<file path="config.mk">
export PLATFORM = asap7
export DESIGN_NAME = dmem_store_sequencer
export DESIGN_NICKNAME = d
export VERILOG_FILES = /design/src/rtl/dmem_pkg.sv /design/src/rtl/dmem_store_sequencer_store_lane_gen.sv /design/src/rtl/dmem_store_sequencer.sv
export SDC_FILE = /design/constraint.sdc
export NUM_CORES = 1
export LEC_CHECK = 0
export ABC_AREA = 1
export BUFFER_PORTS_ARGS = -buffer_cell BUFx2_ASAP7_75t_R
export CELL_PAD_IN_SITES_DETAIL_PLACEMENT = 1
export CELL_PAD_IN_SITES_GLOBAL_PLACEMENT = 2
export CORE_MARGIN = 1.2
export CORE_UTILIZATION = 40
export CORNER = BC
export CTS_CLUSTER_SIZE = 20
export DETAILED_ROUTE_END_ITERATION = 6
export GPL_TIMING_DRIVEN = 0
export PLACE_DENSITY = 0.92
export REMOVE_ABC_BUFFERS = 1
export SYNTH_ARGS = -nofsm -noshare
export SYNTH_HDL_FRONTEND = slang
export SYNTH_SLANG_ARGS = --single-unit
</file>
<file path="constraint.sdc">
# times in ps, capacitances in fF
create_clock -name clk -period 370 [get_ports clk]
set_input_delay 74 -clock clk [delete_from_list [all_inputs] [get_ports clk]]
set_output_delay 74 -clock clk [all_outputs]
set_load 5 [all_outputs]
</file>
<file path="src/rtl/dmem_pkg.sv">
// dmem_pkg: shared store funct3 codes, sequencer state encoding and default line width.
package dmem_pkg;
    localparam int LINE_AW_DEFAULT = 13;
    localparam logic [2:0] F3_SB = 3'b000;
    localparam logic [2:0] F3_SH = 3'b001;
    localparam logic [2:0] F3_SW = 3'b010;
    localparam logic [2:0] F3_SD = 3'b011;
    typedef enum logic [1:0] {
        IDLE,
        BEAT0,
        BEAT1,
        RETIRE
    } state_t;
endpackage

</file>
<file path="src/rtl/dmem_store_sequencer_store_lane_gen.sv">
// store_lane_gen: 16-bit byte mask and 128-bit lane-shifted data of a store across two doubleword lines.
module store_lane_gen (
    input  logic [2:0]   func3,
    input  logic [2:0]   offset,
    input  logic [63:0]  data,
    output logic [15:0]  mask,
    output logic [127:0] shifted
);
    logic [3:0]  size;
    logic [15:0] base;
    logic        unused;
    assign unused  = func3[2];
    assign size    = 4'd1 << func3[1:0];
    assign base    = (16'd1 << size) - 16'd1;
    assign mask    = base << offset;
    assign shifted = {64'b0, data} << {offset, 3'b000};
endmodule

</file>
<file path="src/rtl/dmem_store_sequencer.sv">
// dmem_store_sequencer: splits each MEM-stage store into one or two aligned doubleword write beats.
module dmem_store_sequencer
    import dmem_pkg::*;
#(
    parameter int LINE_AW = LINE_AW_DEFAULT
) (
    input  logic               clk,
    input  logic               rst_n,
    input  logic               req_valid,
    output logic               req_ready,
    input  logic [2:0]         req_func3,
    input  logic [63:0]        req_addr,
    input  logic [63:0]        req_data,
    output logic               mem_wr_valid,
    input  logic               mem_gnt,
    output logic [LINE_AW-1:0] mem_addr,
    output logic [7:0]         mem_be,
    output logic [63:0]        mem_wdata,
    output logic               done,
    output logic               err
);
    state_t               state_q, state_d;
    logic [LINE_AW-1:0]   line_q, line_nx;
    logic [15:0]          mask_q, mask_d;
    logic [127:0]         data_q, data_d;
    logic                 err_q, accept, beat0, beat1;
    logic                 unused;

    assign unused = ^{req_addr[63:LINE_AW+3]};

    store_lane_gen u_lane (
        .func3  (req_func3),
        .offset (req_addr[2:0]),
        .data   (req_data),
        .mask   (mask_d),
        .shifted(data_d)
    );

    assign req_ready = (state_q == IDLE) || (state_q == RETIRE);
    assign accept    = req_valid && req_ready;
    assign beat0     = state_q == BEAT0;
    assign beat1     = state_q == BEAT1;
    assign line_nx   = line_q + LINE_AW'(1);

    always_comb begin
        state_d = state_q;
        case (state_q)
            IDLE, RETIRE: state_d = accept ? (req_func3[2] ? RETIRE : BEAT0)
                                           : IDLE;
            BEAT0:        state_d = !mem_gnt ? BEAT0 : (|mask_q[15:8] ? BEAT1 : RETIRE);
            BEAT1:        state_d = mem_gnt ? RETIRE : BEAT1;
            default:      state_d = IDLE;
        endcase
    end

    always_ff @(posedge clk or negedge rst_n) begin
        if (!rst_n) begin
            state_q <= IDLE;
            line_q  <= '0;
            mask_q  <= '0;
            data_q  <= '0;
            err_q   <= 1'b0;
        end else begin
            state_q <= state_d;
            if (accept) begin
                line_q <= req_addr[LINE_AW+2:3];
                mask_q <= mask_d;
                data_q <= data_d;
                err_q  <= req_func3[2];
            end
        end
    end

    // Beat outputs decode only from registered state so dmem sees no req_* or gnt path.
    assign mem_wr_valid = beat0 || beat1;
    assign mem_addr     = beat0 ? line_q : (beat1 ? line_nx : '0);
    assign mem_be       = beat0 ? mask_q[7:0] : (beat1 ? mask_q[15:8] : 8'h00);
    assign mem_wdata    = beat0 ? data_q[63:0] : (beat1 ? data_q[127:64] : 64'h0);
    assign done         = (state_q == RETIRE) && !err_q;
    assign err          = (state_q == RETIRE) && err_q;
endmodule

</file>
==> summary.md <==
The flow ran to the end, and the final reports show no timing, DRC or antenna violations. Counting the buffers created by CTS gives 17. The portion of total power attributed to the clock network is 14.9%. The root buffer cell chosen for the clock tree is BUFx4_ASAP7_75t_R. Once the floorplan was initialized, standard cells occupied 40.9% of the core. At the placement stage, the worst setup path has a slack of 18.7 ps.

In this run, distinct cell masters in the synthesized netlist total 30. Data arrives at the worst endpoint at 283 ps. Global routing finished with a remaining overflow of 0. After detailed routing, the average wire length per cell comes to 2.33 microns. Power spread over the standard cell area amounts to 20900 nW/um^2.

The run gives 64 ps as the clock insertion delay at the later pin of the skew report. The internal portion of the total power is 0.00204 W. The net count of the finished layout is 1640. For this design, the CTS-stage hold fixing added 0 buffers. TritonCTS built the clock tree. STA classifies the critical path endpoint as an output pin.

Area added between synthesis and finish: 18.9%. The die is 22.2 microns wide. In this run the vertical extent of the chip is 22.2 microns. VDD sags by at most 7.53 mV. The final RePlAce weighted congestion was 0.533; the number of pins exceeding their max-slew limit in the final report was 0. The final critical delay including setup and external delays is 357 ps, and the post-route antenna net violation count is 0. Setup violations remaining at the end of the flow were counted as 0. STA puts the critical path data required time at 296 ps. For this design the total switching power over the nets is 0.00186 W.

The sequential share of power is 29.6%. Summing the sequential cell areas from Yosys gives 36.5% of the chip area. The worst setup path is of the reg -> out kind. The via count of the first global-routing pass was 11300. The number of antenna diodes in the final layout is 0. For the die area, the log shows 493 sq um.

The number of synthesized register bits works out to 151. After layout, the worst setup slack is 12.9 ps. The logs give 3 for the count of TritonRoute iterations in the first routing pass and 55.5% for the power share of the combinational group. The global-route wire length before repair was 6040 microns; the sum of negative setup slack was 0 ps. The final count of hold timing violations is 0. Post-synthesis instance area: 157 sq um.

The tools report the DRC violations left as 0. By area the synthesized netlist is led by DFFASRHQNx1_ASAP7_75t_R, NOR2x1_ASAP7_75t_R, NAND2x1_ASAP7_75t_R. For this design the static power due to leakage is 94.2 nW.

With fillers left out, the area of the finished cells amounts to 187 sq um. Transition time at the pin with the least slew margin: 142 ps. The maximum root-to-sink buffer count was 2; the area of the core was 383 sq um.

Along the worst path, the maximum fanout reaches 26. The max-capacitance violation count is 0, and the fraction of post-synthesis cell area in the top cell type by area is 36.5%. The logs give 151 for the number of sinks on the clock net and 208 for the count of routing violations after the opening detailed-route iteration. The share of cells above drive strength 1 is 21.1%. The class of the tightest hold or removal check is in -> async. Global routing consumed, over all layers together, 9.73% of the routing resources. Worst clock skew on the final layout: 3.01 ps. For the fmax, the log shows 2800 MHz. The routed design has 3870 microns of wire. The fraction of the cycle the final worst path needs works out to 96.5%. The tools report the instance area at placement as 181 sq um. Each instance of the synthesized netlist takes up on average 0.129 sq um. The maximum number of pins on one net before global-route repair is 58. The floorplan row count is 72.

The tightest slew margin relative to the limit came out at 55.5%. The number of port buffers is 175, and the number of I/O pins is 224. The logs give 1218 for the synthesized netlist cell count and 11700 for the routed via count.

The detail-routed via count per cell came out at 7.05. DFFASRHQNx1_ASAP7_75t_R takes more of the synthesized area than any other cell. The switching share of power is 47.6%.

STA classifies the critical path startpoint as a register. After clock tree synthesis, the clock-pin slew on the worst setup and hold paths is 12 ps. In this run the number of H-tree levels came out at 4. Number of warnings printed during yosys synthesis: 1. Summed over all nets, the half-perimeter wirelength after detailed placement is 2830 microns.
## cells in the final DEF, fill, tap and decap left out, types with 3 or more instances in the layout
cell type                  n
BUFx16f_ASAP7_75t_R       23
OR4x1_ASAP7_75t_R          3
DFFASRHQNx1_ASAP7_75t_R  151
NOR2x1_ASAP7_75t_R       215
NAND3x1_ASAP7_75t_R        4
OA21x2_ASAP7_75t_R        16
INVx2_ASAP7_75t_R          4
NAND2x1_ASAP7_75t_R      190
TIEHIx1_ASAP7_75t_R      151
OAI22x1_ASAP7_75t_R       60
AO22x1_ASAP7_75t_R        23
BUFx3_ASAP7_75t_R          7
BUFx10_ASAP7_75t_R        16
AO21x1_ASAP7_75t_R        78
BUFx2_ASAP7_75t_R        175
AOI21x1_ASAP7_75t_R       76
INVx3_ASAP7_75t_R          7
INVx1_ASAP7_75t_R        103
INVx5_ASAP7_75t_R          3
AND2x2_ASAP7_75t_R        52
OAI21x1_ASAP7_75t_R      114
AND3x1_ASAP7_75t_R        26
## layout make-up
cell class / count / area (sq um)
clock buffer: 22 / 4.10
clock inverter: 10 / 0.831
fill: 2601 / 197
inverter: 110 / 5.02
multi-input combinational: 870 / 87.8
sequential: 151 / 57.2
tap: 144 / 4.20
tie: 151 / 6.60
timing repair buffer: 204 / 20.7
## layer usage
layer	track usage, %	up-vias	wire length (microns)
M1	-	4386	-
M2	23.2	6643	1570
M3	19.5	583	1870
M4	2.31	103	316
M5	2.45	0	115
M6	0	0	0
M7	0	-	0
## logic make-up (layout without fill, tap and decap cells)
kind of cell    after synthesis  count (layout)  share of synthesized area (%)
buf+inv                     196             346                           7.75
compound gates              370             370                           27.3
flops                       151             151                           36.5
simple gates                498             498                           28.2
xor+xnor                      2               2                          0.204
other cells                   1             151                         0.0279
## path summary, 6_finish.rpt
path                       cells past startpoint             to        start  slack, ps
setup / recovery                               6  mem_wdata[12]   state_q[0]         13
hold / removal                                 1     data_q[77]        rst_n         13
setup reg to reg                               5      data_q[9]   state_q[0]         36
hold reg to reg                                1     mask_q[11]   mask_q[11]         39
max in group asynchronous                      3     data_q[87]        rst_n        256
min in group clk                               2      line_q[4]  req_addr[7]         23
## power by group through the flow
stage | clock (W) | combinational (W) | sequential (W)
floorplan | 0 | 0.00168 | 0.00115
global placement | 0 | 0.00212 | 0.00117
detailed placement | 0 | 0.00214 | 0.00117
CTS | 0.000590 | 0.00216 | 0.00116
global route | 0.000612 | 0.00227 | 0.00117
finish | 0.000583 | 0.00216 | 0.00116
## sequential cells by signal, summed over array words and instances (netlist names)
register,count
line_q,13
err_q,1
mask_q,15
state_q,2
data_q,120
## through the flow
step	std cells	utilization, %	total power, W	hold slack [ps]
detailed placement	1624	47.2	0.00332	38.4
CTS	1657	48.5	0.00391	10.9
global placement	1601	45.2	0.00329	38.4
finish	1662	48.7	0.00390	12.9
global route	1662	48.7	0.00405	7.61
floorplan	1282	-	0.00283	37.2
## synth_stat cells
cell                     number
TIEHIx1_ASAP7_75t_R           1
OR2x2_ASAP7_75t_R             1
OA21x2_ASAP7_75t_R           16
BUFx3_ASAP7_75t_R            16
NAND2x2_ASAP7_75t_R           1
AO22x1_ASAP7_75t_R           23
AND3x1_ASAP7_75t_R           26
AOI211x1_ASAP7_75t_R          1
BUFx6f_ASAP7_75t_R            5
INVx1_ASAP7_75t_R           108
DFFASRHQNx1_ASAP7_75t_R     151
OA22x2_ASAP7_75t_R            1
XOR2x2_ASAP7_75t_R            2
NAND3x1_ASAP7_75t_R           4
BUFx4_ASAP7_75t_R             2
BUFx4f_ASAP7_75t_R            6
NOR2x1_ASAP7_75t_R          216
AOI21x1_ASAP7_75t_R          76
BUFx2_ASAP7_75t_R            54
AND2x2_ASAP7_75t_R           52
AO32x1_ASAP7_75t_R            1
NOR3x1_ASAP7_75t_R            4
OAI22x1_ASAP7_75t_R          60
OAI21x1_ASAP7_75t_R         114
NAND2x1_ASAP7_75t_R         190
NOR2x2_ASAP7_75t_R            1
BUFx5_ASAP7_75t_R             3
OR4x1_ASAP7_75t_R             3
INVx2_ASAP7_75t_R             2
AO21x1_ASAP7_75t_R           78
## repair_timing
| item | 4_1_cts | 5_1_grt |
|---|---|---|
| endpoints found under the setup margin | 69 | 32 |
| cloned | 0 | 0 |
| setup buffers | 1 | 5 |
| gates resized for setup | 9 | 1 |
## critical path, cell delays in order, from the launching register on
cell and delay (ps):
DFFASRHQNx1_ASAP7_75t_R 50, INVx2_ASAP7_75t_R 17, NOR2x1_ASAP7_75t_R 28, INVx4_ASAP7_75t_R 25, BUFx16f_ASAP7_75t_R 26, OAI22x1_ASAP7_75t_R 22, BUFx2_ASAP7_75t_R 24
No activity file was read; power rests on OpenSTA's default activity.
